--- config.mk ---
export PLATFORM = asap7
export DESIGN_NAME = overvoltage_ctrl
export DESIGN_NICKNAME = d
export VERILOG_FILES = /design/src/rtl/overvoltage_pkg.sv /design/src/rtl/overvoltage_ctrl_debounce.sv /design/src/rtl/overvoltage_ctrl.sv
export SDC_FILE = /design/constraint.sdc
export NUM_CORES = 1
export LEC_CHECK = 0
export ABC_AREA = 1
export BUFFER_PORTS_ARGS = -buffer_cell BUFx2_ASAP7_75t_R
export CAP_MARGIN = 10
export CORE_AREA = 1 1 9.3 9.5
export CORNER = WC
export CTS_CLUSTER_DIAMETER = 5
export CTS_CLUSTER_SIZE = 25
export DETAILED_ROUTE_END_ITERATION = 7
export DIE_AREA = 0 0 10.3 10.5
export PLACE_DENSITY = 0.74
export SKIP_LAST_GASP = 1
export SYNTH_ARGS = -nofsm -noshare
export SYNTH_HDL_FRONTEND = slang
export SYNTH_HIERARCHICAL = 1
export SYNTH_MINIMUM_KEEP_SIZE = 0
export SYNTH_SLANG_ARGS = --single-unit
--- constraint.sdc ---
# times in ps, capacitances in fF
create_clock -name clk -period 530 [get_ports clk]
set_input_delay 26.5 -clock clk [delete_from_list [all_inputs] [get_ports clk]]
set_output_delay 26.5 -clock clk [all_outputs]
set_load 1 [all_outputs]
--- src/rtl/overvoltage_pkg.sv ---
// Shared types and helpers for the over-voltage detector controller.
package overvoltage_pkg;

  localparam int OV_TRIP_W = 4;
  localparam int OV_TAPS   = 2**OV_TRIP_W;

  typedef enum logic [1:0] {
    ST_OFF     = 2'd0,
    ST_SETTLE  = 2'd1,
    ST_MONITOR = 2'd2
  } ov_state_e;

  function automatic logic [OV_TAPS-1:0] onehot_decode(input logic [OV_TRIP_W-1:0] code);
    logic [OV_TAPS-1:0] v;
    v       = '0;
    v[code] = 1'b1;
    return v;
  endfunction

endpackage

--- src/rtl/overvoltage_ctrl_debounce.sv ---
// Synchronizer plus debounce filter producing the clean over-voltage level.
module ov_debounce #(
  parameter int DEBOUNCE_CYCLES = 8
) (
  input  logic clk,
  input  logic rst,
  input  logic clr_i,
  input  logic run_i,
  input  logic async_i,
  output logic level_o
);

  localparam int CNT_W = $clog2(DEBOUNCE_CYCLES + 1);

  logic             sync1_q, sync2_q;
  logic             level_q, level_d;
  logic [CNT_W-1:0] cnt_q, cnt_d;

  // The count only advances while the synchronized input disagrees with the
  // published level; any agreement restarts the window.
  always_comb begin
    level_d = level_q;
    cnt_d   = '0;
    if (clr_i) begin
      level_d = 1'b0;
    end else if (run_i && (sync2_q != level_q)) begin
      if (cnt_q == CNT_W'(DEBOUNCE_CYCLES - 1)) begin
        level_d = sync2_q;
      end else begin
        cnt_d = cnt_q + CNT_W'(1);
      end
    end
  end

  always_ff @(posedge clk or posedge rst) begin
    if (rst) begin
      sync1_q <= 1'b0;
      sync2_q <= 1'b0;
      level_q <= 1'b0;
      cnt_q   <= '0;
    end else begin
      sync1_q <= async_i;
      sync2_q <= sync1_q;
      level_q <= level_d;
      cnt_q   <= cnt_d;
    end
  end

  assign level_o = level_q;

endmodule

--- src/rtl/overvoltage_ctrl.sv ---
// Over-voltage detector controller: enable/settle FSM, trip decode, debounced
// flag with irq/sticky. Define OV_HYST_EN to lower the trip code while ov_o=1.
module overvoltage_ctrl
  import overvoltage_pkg::*;
#(
  parameter int TRIP_W          = OV_TRIP_W,
  parameter int SETTLE_CYCLES   = 64,
  parameter int DEBOUNCE_CYCLES = 8,
  parameter int HYST_STEPS      = 1
) (
  input  logic                 clk,
  input  logic                 rst,
  input  logic                 en_i,
  input  logic [TRIP_W-1:0]    otrip_i,
  input  logic                 isrc_sel_i,
  input  logic                 sticky_clr_i,
  input  logic                 ovout_i,
  output logic                 ena_o,
  output logic                 isrc_sel_o,
  output logic [2**TRIP_W-1:0] otrip_decoded_o,
  output logic                 ov_valid_o,
  output logic                 ov_o,
  output logic                 ov_irq_o,
  output logic                 ov_sticky_o,
  output ov_state_e            state_o
);

  localparam int SET_W = $clog2(SETTLE_CYCLES + 1);

`ifdef OV_HYST_EN
  localparam bit HYST_ON = 1'b1;
`else
  localparam bit HYST_ON = 1'b0;
`endif

  ov_state_e             state_q, state_d;
  logic [SET_W-1:0]      settle_q, settle_d;
  logic [TRIP_W-1:0]     code_q, code_d, code_eff_d;
  logic [2**TRIP_W-1:0]  dec_q, dec_d;
  logic                  isrc_q;
  logic                  ov_w, ov_prev_q, rise_w;
  logic                  sticky_q, sticky_d;

  always_comb begin
    state_d  = state_q;
    code_d   = code_q;
    settle_d = settle_q;
    case (state_q)
      ST_OFF: begin
        if (en_i) begin
          state_d  = ST_SETTLE;
          code_d   = otrip_i;
          settle_d = '0;
        end
      end
      ST_SETTLE, ST_MONITOR: begin
        if (otrip_i != code_q) begin
          state_d  = ST_SETTLE;
          code_d   = otrip_i;
          settle_d = '0;
        end else if (state_q == ST_SETTLE) begin
          if (settle_q == SET_W'(SETTLE_CYCLES - 1)) begin
            state_d  = ST_MONITOR;
            settle_d = '0;
          end else begin
            settle_d = settle_q + SET_W'(1);
          end
        end
      end
      default: state_d = ST_OFF;
    endcase
    if (!en_i) begin
      state_d  = ST_OFF;
      settle_d = '0;
    end
  end

  // Hysteresis follows the current flag; it never touches code_q, so it
  // cannot trigger a settle restart.
  always_comb begin
    code_eff_d = code_d;
    if (HYST_ON && ov_w) begin
      if (int'(code_d) > HYST_STEPS) code_eff_d = code_d - TRIP_W'(HYST_STEPS);
      else                           code_eff_d = '0;
    end
  end

  assign dec_d    = (state_d != ST_OFF) ? onehot_decode(code_eff_d) : '0;
  assign rise_w   = ov_w & ~ov_prev_q;
  assign sticky_d = rise_w ? 1'b1 : (sticky_clr_i ? 1'b0 : sticky_q);

  always_ff @(posedge clk or posedge rst) begin
    if (rst) begin
      state_q   <= ST_OFF;
      settle_q  <= '0;
      code_q    <= '0;
      dec_q     <= '0;
      isrc_q    <= 1'b0;
      ov_prev_q <= 1'b0;
      sticky_q  <= 1'b0;
    end else begin
      state_q   <= state_d;
      settle_q  <= settle_d;
      code_q    <= code_d;
      dec_q     <= dec_d;
      isrc_q    <= isrc_sel_i;
      ov_prev_q <= ov_w;
      sticky_q  <= sticky_d;
    end
  end

  ov_debounce #(
    .DEBOUNCE_CYCLES(DEBOUNCE_CYCLES)
  ) u_debounce (
    .clk     (clk),
    .rst     (rst),
    .clr_i   (~en_i),
    .run_i   (state_q == ST_MONITOR),
    .async_i (ovout_i),
    .level_o (ov_w)
  );

  assign ena_o           = (state_q != ST_OFF);
  assign ov_valid_o      = (state_q == ST_MONITOR);
  assign otrip_decoded_o = dec_q;
  assign isrc_sel_o      = isrc_q;
  assign ov_o            = ov_w;
  assign ov_irq_o        = rise_w;
  assign ov_sticky_o     = sticky_q;
  assign state_o         = state_q;

endmodule

==> results of run 1 <==
==> metal layers <==
layer	vias up	GRT usage, %	part of all wire (%)
M7	-	0	0
M6	0	0	0
M4	25	1.98	5.9
M3	71	11.3	50
M2	1006	11.7	39
M1	735	-	-
M5	0	1.95	4.3
==> sequential cells by signal (all words and copies together), names as in the netlist <==
signal / count
u_debounce/sync1_q: 1
u_debounce/level_o: 1
state_o: 2
u_debounce/cnt_q: 4
isrc_sel_o: 1
otrip_decoded_o: 16
code_q: 4
settle_q: 7
u_debounce/sync2_q: 1
ov_prev_q: 1
ov_sticky_o: 1
==> layout make-up <==
cell class | instances | share of cell area [%]
flip-flops and latches | 39 | 39.3
multi-input cells | 115 | 35.1
repair buffers | 49 | 9.49
well taps | 62 | 4.80
inverters | 40 | 4.68
tie cells | 39 | 4.53
clock buffers | 7 | 1.97
clock inverters | 1 | 0.194
==> worst reg2reg max path: stages, from the launching register on <==
cell         delay [ps]
DFFASRHQNx1         143
XNOR2x2              92
NAND2x2              56
NAND2x1              35
AOI21x1              39
NAND2x1              42
NOR2x1               21
==> path summary, 6_finish.rpt <==
path                                      endpoint
min in group clk                         code_q[1]
worst max-delay path            otrip_decoded_o[2]
worst max register to register  otrip_decoded_o[2]
worst min-delay path            u_debounce/level_o
worst min register to register  u_debounce/sync2_q
max in group asynchronous              settle_q[4]
==> cells in the final DEF, fill, tap and decap left out, types with 2 or more instances in the layout <==
| cell | n |
|---|---|
| AND2x2 | 5 |
| AND4x2 | 2 |
| AO21x1 | 7 |
| AOI21x1 | 5 |
| BUFx2 | 54 |
| DFFASRHQNx1 | 39 |
| INVx1 | 39 |
| NAND2x1 | 22 |
| NAND2x2 | 7 |
| NAND3x1 | 9 |
| NOR2x1 | 23 |
| NOR3x1 | 2 |
| OAI21x1 | 15 |
| OR2x2 | 2 |
| TIEHIx1 | 39 |
| XOR2x2 | 10 |
==> power breakdown <==
group	leakage, nW	switching, mW	internal, mW
clock	13.3	0.0226	0.0194
combinational	259	0.0132	0.00702
sequential	75.5	0.00134	0.0424
==> logic make-up (layout without fill, tap and decap cells) <==
kind of cell	count (synthesis)	in the layout
AOI/OAI and AO/OA	28	28
and+or+nand+nor	75	75
buffers and inverters	42	97
xor gates and xnor gates	12	12
other	2	39
DFF	39	39
==> through the flow <==
stage,cells,setup WS [ps]
after floorplan,235,127
after global placement,330,91.6
after detailed placement,330,83.5
after CTS,352,75.8
after global routing,352,59.5
final,352,75.8
==> timing repair <==
item | CTS | global route
resized for setup | 0 | 0
setup endpoints to repair | 0 | 0
hold buffers | 14 | 0
setup buffers | 0 | 0
endpoints found under the hold margin | 46 | 0
==> results_dict.tcl, run 1 <==
set metrics [dict create \
    critPathLaunchType "flop" \
    via_count 1837 \
    hold_path.class "primary input to asynchronous set/reset pin" \
    hold_viol 0 \
    post-synth-top-count-cell "INVx1" \
    synth_comb_area_leader "simple AND/OR/NAND/NOR gates" \
    p_total_mw 0.106 \
    worst_ep_arrival_time_ps 505 \
    rrSetupSlack_ps 76 \
    drtIter0Drc 39 \
    fin_crit_sh_pct 85.7 \
    synth_xor_area_share_pct 6.44 \
    row_count 31 \
    crit_required_ps 581 \
    start_util_pct 43.6 \
    post_drt_wl_per_cell_um 1.26 \
    rsz0062_at_grt "no" \
    cts_root_buffer "BUFx2" \
    track_usage_pct 5.52 \
    crit_chain "XNOR2x2 -> NAND2x2 -> NAND2x1 -> AOI21x1 -> NAND2x1 -> NOR2x1" \
    portBuffers 33 \
    core_sq_um 69.2 \
    dieArea_sq_um 108 \
    crit_type "flop to flop" \
    cts_buffer_depth 2 \
    finish.net_count 299 \
    drtAntennaViolNets 0 \
    regArea_sq_um 14.8 \
    finalSetupTns_ps 0 \
    placed_cell_area_sq_um 35.8 \
    timing.rr.start "state_o[0]" \
    ir_drop_mv 1.09 \
    syn_area_sq_um 30.1 \
    ys_seq_elements 39 \
    postLayoutCoreUtil_pct 54.5 \
    critPathLaunch "state_o[0]" \
    clk_latency_ps 79 \
    clock.fmax_mhz 2200 \
    antenna_cells 0 \
    die_h_um 10.5 \
    maxCapViolCount 0 \
    ys_warn_count 33 \
    synth_top_area_share_pct 49.1 \
    ioPinCount 34 \
    period_minus_slack_ps 454 \
    setup_viol 0 \
    max_stage_delay_ps 143 \
    cts.sinks 39 \
    slew_headroom_pct 33.1 \
    critPathBufInv 0 \
    grt_max_degree 33 \
    path_clk_slew_ps 56 \
    grt_pass1_wl_um 771 \
    synthAdderAreaFrac_pct 0 \
    num-fill-cells 383 \
    synth.distinct_cells 22 \
    yosysSeqAreaShare_pct 49.1 \
    synthCells 198 \
    gp_congestion 0.543 \
    netlist_top_cells_count "INVx1, DFFASRHQNx1, NOR2x1, NAND2x1, OAI21x1" \
    cp_common_cell "NAND2x1" \
    synth_compound_gate_area_share_pct 10.4 \
    wirelength_um 444 \
    drc_errors 0 \
    worst-r2r-cell-count 6 \
    p_per_area_nw_per_um2 2820 \
    drv_slew 0 \
    grt_pass1_vias 1819 \
    finalInstanceArea_sq_um 37.7 \
    fin_skew_ps 7.26 \
    yosys.area.top_type "DFFASRHQNx1" \
    m2_length_um 175 \
    drive_gt1_share_pct 30.3 \
    run_status "finished clean" \
    netlist_top_cells_area "DFFASRHQNx1, NOR2x1, NAND2x1" \
    crit_family "simple AND/OR/NAND/NOR gates" \
    endpoint_kind "flop" \
    synthFlopType "DFFASRHQNx1" \
    multi_input_area_sq_um 13.2 \
    dp_hpwl_um 341 \
    numCtsBuffers 5 \
    die_w_um 10.3 \
    wl_m3_um 222 \
    cp.depth 6 \
    cp_max_fo 10 \
    yosys.area_share.simple_pct 27.1 \
    cts_tree "done" \
    area_delta_synth_final_pct 25.0 \
    p_leak_nw 348 \
    via_per_inst 5.22 \
    worstMarginPinSlew_ps 214 \
    grt.overflow.total 0 \
    htree_levels 2 \
    syn_area_per_cell_sq_um 0.152 \
    async_reset_ff_share_pct 100 \
    cp_slowest_cell "DFFASRHQNx1" \
    drt-pass1-iter-count 2 \
    wl_m4_um 26 \
    fin_hold_ws_ps 10.5 \
]
No activity file was read; power rests on OpenSTA's default activity.
==> run 2: changes to the inputs <==
--- a/config.mk
+++ b/config.mk
@@ -8,16 +8,14 @@
 export ABC_AREA = 1
 export BUFFER_PORTS_ARGS = -buffer_cell BUFx2_ASAP7_75t_R
 export CAP_MARGIN = 10
-export CORE_AREA = 1 1 9.3 9.5
+export CORE_AREA = 1 1 9.2 9.4
 export CORNER = WC
 export CTS_CLUSTER_DIAMETER = 5
 export CTS_CLUSTER_SIZE = 25
 export DETAILED_ROUTE_END_ITERATION = 7
-export DIE_AREA = 0 0 10.3 10.5
+export DIE_AREA = 0 0 10.2 10.4
 export PLACE_DENSITY = 0.74
 export SKIP_LAST_GASP = 1
 export SYNTH_ARGS = -nofsm -noshare
 export SYNTH_HDL_FRONTEND = slang
-export SYNTH_HIERARCHICAL = 1
-export SYNTH_MINIMUM_KEEP_SIZE = 0
 export SYNTH_SLANG_ARGS = --single-unit
==> constraint.sdc (replaced) <==
# times in ps, capacitances in fF
create_clock -name clk -period 520 [get_ports clk]
set_input_delay 26 -clock clk [delete_from_list [all_inputs] [get_ports clk]]
set_output_delay 26 -clock clk [all_outputs]
set_load 1 [all_outputs]
==> run 2 against run 1 <==
Compared with the run above:
- sequential power increased by 1%
- flip-flop and latch count unchanged
- utilization increased by 0.75 points
- final cell count decreased by 0.85%
- design area decreased by 3.2%
- synthesized cell count decreased by 1.0%
- sequential share of layout area increased by 1.3 points
- largest power group unchanged
- the flow now finishes with violations (hold timing)
==> results_dict.tcl, run 2 <==
set metrics [dict create \
    fin_hold_ws_ps -1.24 \
    period_minus_slack_ps 443 \
    netlist_top_cells_count "INVx1, DFFASRHQNx1, NOR2x1, NAND2x1, OAI21x1" \
    fin_crit_sh_pct 85.2 \
    ys_warn_count 1 \
    setup_viol 0 \
    synthCells 196 \
    grt.overflow.total 0 \
    area_delta_synth_final_pct 25.3 \
    synthFlopType "DFFASRHQNx1" \
    die_w_um 10.2 \
    via_per_inst 5.12 \
    dp.cells 327 \
    fin_skew_ps 8.43 \
    wirelength_um 442 \
    clock.fmax_mhz 2260 \
    p_sw_share_pct 38.7 \
    p_switching_mw 0.0379 \
    drtIter0Drc 18 \
    p_per_area_nw_per_um2 2690 \
    cts.sinks 39 \
    p_int_mw 0.0597 \
    cts_buffer_depth 2 \
    track_usage_pct 5.64 \
    hold_path.class "primary input to asynchronous set/reset pin" \
    syn_area_sq_um 29.1 \
    cp_common_cell "NAND2x1" \
    final_common_cell "BUFx2" \
    p_leak_nw 329 \
    p_seq_share_pct 45.2 \
    synth.distinct_cells 20 \
    syn_area_per_cell_sq_um 0.148 \
    drc_errors 0 \
    run_status "finished with violations" \
    drt-pass1-iter-count 4 \
    synth_top_area_share_pct 50.8 \
    slew_headroom_pct 20.9 \
    drv_slew 0 \
    start_util_pct 44.1 \
    ir_drop_mv 0.918 \
    ys_seq_elements 39 \
    maxCapViolCount 0 \
    max_stage_delay_ps 135 \
    hold_viol 5 \
    critPathLaunchType "flop" \
    yosysSeqAreaShare_pct 50.8 \
    postCtsSetupBuffers 0 \
    rsz0062_at_grt "no" \
    path_clk_slew_ps 60 \
    grt_pass1_wl_um 765 \
    crit_chain "XNOR2x2 -> NAND2x2 -> NAND2x1 -> AOI21x1 -> NAND2x1 -> NOR2x1" \
    crit_family "simple AND/OR/NAND/NOR gates" \
    post_drt_wl_per_cell_um 1.27 \
    num-fill-cells 375 \
    worstMarginPinSlew_ps 253 \
    ioPinCount 34 \
    violations "hold timing" \
    dp_hpwl_um 339 \
    post-synth-top-count-cell "INVx1" \
    largest_reg_flops 16 \
    clk_latency_ps 81 \
    dieArea_sq_um 106 \
    critPathLaunch "state_o[1]" \
    yosys.area.top_type "DFFASRHQNx1" \
    cp_slowest_cell "DFFASRHQNx1" \
    worst_ep_arrival_time_ps 497 \
    crit_type "flop to flop" \
    cp_max_fo 10 \
    finish.net_count 298 \
    via_count 1786 \
    clkPwrFrac_pct 35.1 \
    grt_max_degree 40 \
    row_count 30 \
    timing.rr.start "state_o[1]" \
    netlist_top_cells_area "DFFASRHQNx1, NOR2x1, NAND2x1" \
    fin_cells 349 \
    drtAntennaViolNets 0 \
    crit_required_ps 574 \
    finalSetupTns_ps 0 \
    drive_gt1_share_pct 27.7 \
    gp_congestion 0.522 \
    cts_tree "done" \
    die_h_um 10.4 \
    pwr-share-comb_pct 19.7 \
    grt_pass1_vias 1797 \
    critPathBufInv 0 \
    cts_root_buffer "BUFx2" \
    async_reset_ff_share_pct 100 \
    endpoint_kind "flop" \
    portBuffers 33 \
    postLayoutCoreUtil_pct 55.2 \
    antenna_cells 0 \
    core_sq_um 66.0 \
    htree_levels 2 \
    final_cell_mix "BUFx2, INVx1, DFFASRHQNx1, TIEHIx1, NOR2x1" \
    numCtsBuffers 5 \
]
## run 2: logic make-up (layout without fill, tap and decap cells)
group	after synthesis	count (layout)	share of synthesized area, %
AND/OR/NAND/NOR	77	77	26.7
buffers and inverters	43	98	6.96
flip-flops	39	39	50.8
AO/OA/AOI/OAI	26	26	9.87
XOR/XNOR	10	10	5.51
other	1	39	0.150
## run 2: timing repair
action	CTS	global route
hold buffers	14	0
endpoints found under the hold margin	9	0
resized for setup	0	0
## run 2: per-stage QoR
stage	total power, mW	cell area [sq um]	setup slack (ps)
after global placement	0.0636	34.8	92.1
after detailed placement	0.0638	34.8	83.7
after floorplan	0.0601	30.8	112
final	0.0980	36.5	76.8
after global routing	0.102	36.5	59.2
after CTS	0.0987	36.5	75.2
## run 2: final timing paths
check | depth (start not counted) | endpoint | slack (ps)
max | 6 | otrip_decoded_o[6] | 77
min | 2 | otrip_decoded_o[1] | -1
max reg2reg | 6 | otrip_decoded_o[6] | 77
min reg2reg | 1 | u_debounce.sync2_q | 67
max in group asynchronous | 2 | settle_q[0] | 461
min in group clk | 4 | code_q[1] | 9
## run 2: layout make-up
type	count	area (sq um)	area share [%]
Sequential cell	39	14.8	40.5
Multi-Input combinational cell	113	12.2	33.6
Timing Repair Buffer	49	3.57	9.80
Inverter	41	1.81	4.96
Tap cell	60	1.75	4.80
Tie cell	39	1.71	4.68
Clock buffer	5	0.365	1.00
Clock inverter	3	0.233	0.640
## run 2: layer usage
metal / wire length, um / up-vias / share of wire (%) / track usage [%]
M1: - / 732 / - / -
M2: 157 / 962 / 36 / 11.4
M3: 228 / 67 / 52 / 11.5
M4: 34 / 25 / 7.7 / 2.20
M5: 21 / 0 / 4.8 / 2.59
M6: 0 / 0 / 0 / 0
M7: 0 / - / 0 / 0
## run 2: power groups by stage
stage	logic, mW	registers (mW)	clock network, mW
finish	0.0193	0.0443	0.0344
global route	0.0205	0.0445	0.0370
CTS	0.0194	0.0443	0.0349
detailed placement	0.0180	0.0457	0
global placement	0.0179	0.0457	0
floorplan	0.0146	0.0455	0
==> run 3: changes to the inputs <==
--- a/config.mk
+++ b/config.mk
@@ -15,6 +15,7 @@
 export DETAILED_ROUTE_END_ITERATION = 7
 export DIE_AREA = 0 0 10.2 10.4
 export PLACE_DENSITY = 0.74
+export REMOVE_ABC_BUFFERS = 1
 export SKIP_LAST_GASP = 1
 export SYNTH_ARGS = -nofsm -noshare
 export SYNTH_HDL_FRONTEND = slang
==> run 3 against run 2 <==
Compared with the run above:
- the flow still finishes with violations (hold timing)
- total power decreased by 0.31%
- final cell count unchanged
- routed wire length increased by 0.23%
- design area unchanged
- maximum frequency decreased by 0.12%
- critical path depth unchanged
- critical path type unchanged
- largest cell class unchanged
==> results_dict.tcl, run 3 (synthesis results as in run 2) <==
set metrics [dict create \
    antenna_cells 0 \
    dieArea_sq_um 106 \
    maxCapViolCount 0 \
    start_util_pct 44.1 \
    finish.net_count 298 \
    ioPinCount 34 \
    critPathLaunch "state_o[1]" \
    reg2reg_to "otrip_decoded_o[6]" \
    p_per_area_nw_per_um2 2680 \
    grt.overflow.total 0 \
    finalInstanceArea_sq_um 36.5 \
    cts_buffer_depth 2 \
    path_clk_slew_ps 63 \
    dp_hpwl_um 340 \
    cp_slowest_cell "DFFASRHQNx1" \
    finalSetupTns_ps 0 \
    p_leak_nw 329 \
    fin_cells 349 \
    worst_ep_arrival_time_ps 496 \
    clk_latency_ps 81 \
    numCtsBuffers 5 \
    wirelength_um 443 \
    drc_errors 0 \
    rsz0062_at_grt "no" \
    postLayoutCoreUtil_pct 55.2 \
    critPathLaunchType "flop" \
    drt-pass1-iter-count 3 \
    via_count 1798 \
    rrSetupSlack_ps 76 \
    largest_reg_flops 16 \
    postCtsSetupBuffers 0 \
    setup_ws_ps 76.3 \
    grt_pass1_vias 1734 \
    hold_path.class "primary input to asynchronous set/reset pin" \
    drtIter0Drc 14 \
    endpoint_kind "flop" \
    final_common_cell "BUFx2" \
    die_w_um 10.2 \
    endpoint "otrip_decoded_o[6]" \
    wl_m4_um 33 \
    die_h_um 10.4 \
    crit_required_ps 572 \
    grt_max_degree 40 \
    drtAntennaViolNets 0 \
    worstMarginPinSlew_ps 251 \
    area_delta_synth_final_pct 25.3 \
    ir_drop_mv 1.08 \
    grt_pass1_wl_um 739 \
    clock.fmax_mhz 2250 \
    crit_chain "XNOR2x2 -> NAND2x2 -> NAND2x1 -> AOI21x1 -> NAND2x1 -> NOR2x1" \
    slew_headroom_pct 21.4 \
    worst-r2r-cell-count 6 \
    core_sq_um 66.0 \
    cts_root_buffer "BUFx2" \
    crit_type "flop to flop" \
    drive_gt1_share_pct 27.7 \
    wl_m3_um 234 \
    cp_common_cell "NAND2x1" \
    track_usage_pct 5.52 \
    cts_tree "done" \
    row_count 30 \
    post_drt_wl_per_cell_um 1.27 \
    m2_length_um 156 \
    fin_skew_ps 9.07 \
    dp.cells 327 \
    p_total_mw 0.0977 \
    via_per_inst 5.15 \
    violations "hold timing" \
    fin_crit_sh_pct 85.3 \
    cts.sinks 39 \
    max_stage_delay_ps 134 \
    fin_hold_ws_ps -1.89 \
    htree_levels 2 \
    hold_viol 8 \
    run_status "finished with violations" \
    drv_slew 0 \
    final_cell_mix "BUFx2, INVx1, DFFASRHQNx1, TIEHIx1, NOR2x1" \
    period_minus_slack_ps 444 \
    gp_congestion 0.517 \
    portBuffers 33 \
    setup_viol 0 \
    placed_cell_area_sq_um 34.8 \
    routed.top_layer "M5" \
    timing.rr.start "state_o[1]" \
    cp_max_fo 10 \
    pre_cts_slack_ps 85.0 \
]
==> run 3: cell type report <==
cell class                      instances  area [sq um]
Inverter                               41          1.81
Fill cell                             362          29.6
Tie cell                               39          1.71
Timing Repair Buffer                   49          3.57
Sequential cell                        39          14.8
Clock inverter                          3         0.233
Multi-Input combinational cell        113          12.2
Tap cell                               60          1.75
Clock buffer                            5         0.365
==> run 3: worst max-delay path: cells and delay by family, from the launching register on <==
kind | cells | cell delay, ps
and+or+nand+nor | 4 | 152
DFF | 1 | 134
xor gates and xnor gates | 1 | 89
AOI/OAI and AO/OA | 1 | 38
==> run 3: worst min-delay path by stage <==
stage / start / endpoint / slack (ps) / cells after the start
global route: rst / otrip_decoded_o[3] / 3 / 2
finish: rst / otrip_decoded_o[3] / -2 / 2
detailed placement: ovout_i / u_debounce.sync1_q / 34 / 1
CTS: rst / otrip_decoded_o[3] / 0.7 / 2
global placement: ovout_i / u_debounce.sync1_q / 33 / 1
floorplan: isrc_sel_i / isrc_sel_o / 7 / 0
==> run 3: routing by layer <==
| layer | global-route usage [%] | vias to the layer above |
|---|---|---|
| M5 | 2.16 | 0 |
| M3 | 11.4 | 68 |
| M4 | 2.16 | 24 |
| M6 | 0 | 0 |
| M2 | 11.4 | 974 |
| M7 | 0 | - |
| M1 | - | 732 |
==> run 3: what timing repair did <==
action	in CTS	in global routing
hold endpoints to repair	8	0
endpoints found under the setup margin	0	0
hold buffers	14	0
resized for setup	0	0
==> run 3: power breakdown <==
group          internal (mW)  switching (mW)  total [mW]
sequential            0.0431         0.00120      0.0443
clock                0.00992          0.0241      0.0340
combinational        0.00673          0.0123      0.0193
total                 0.0597          0.0376      0.0977
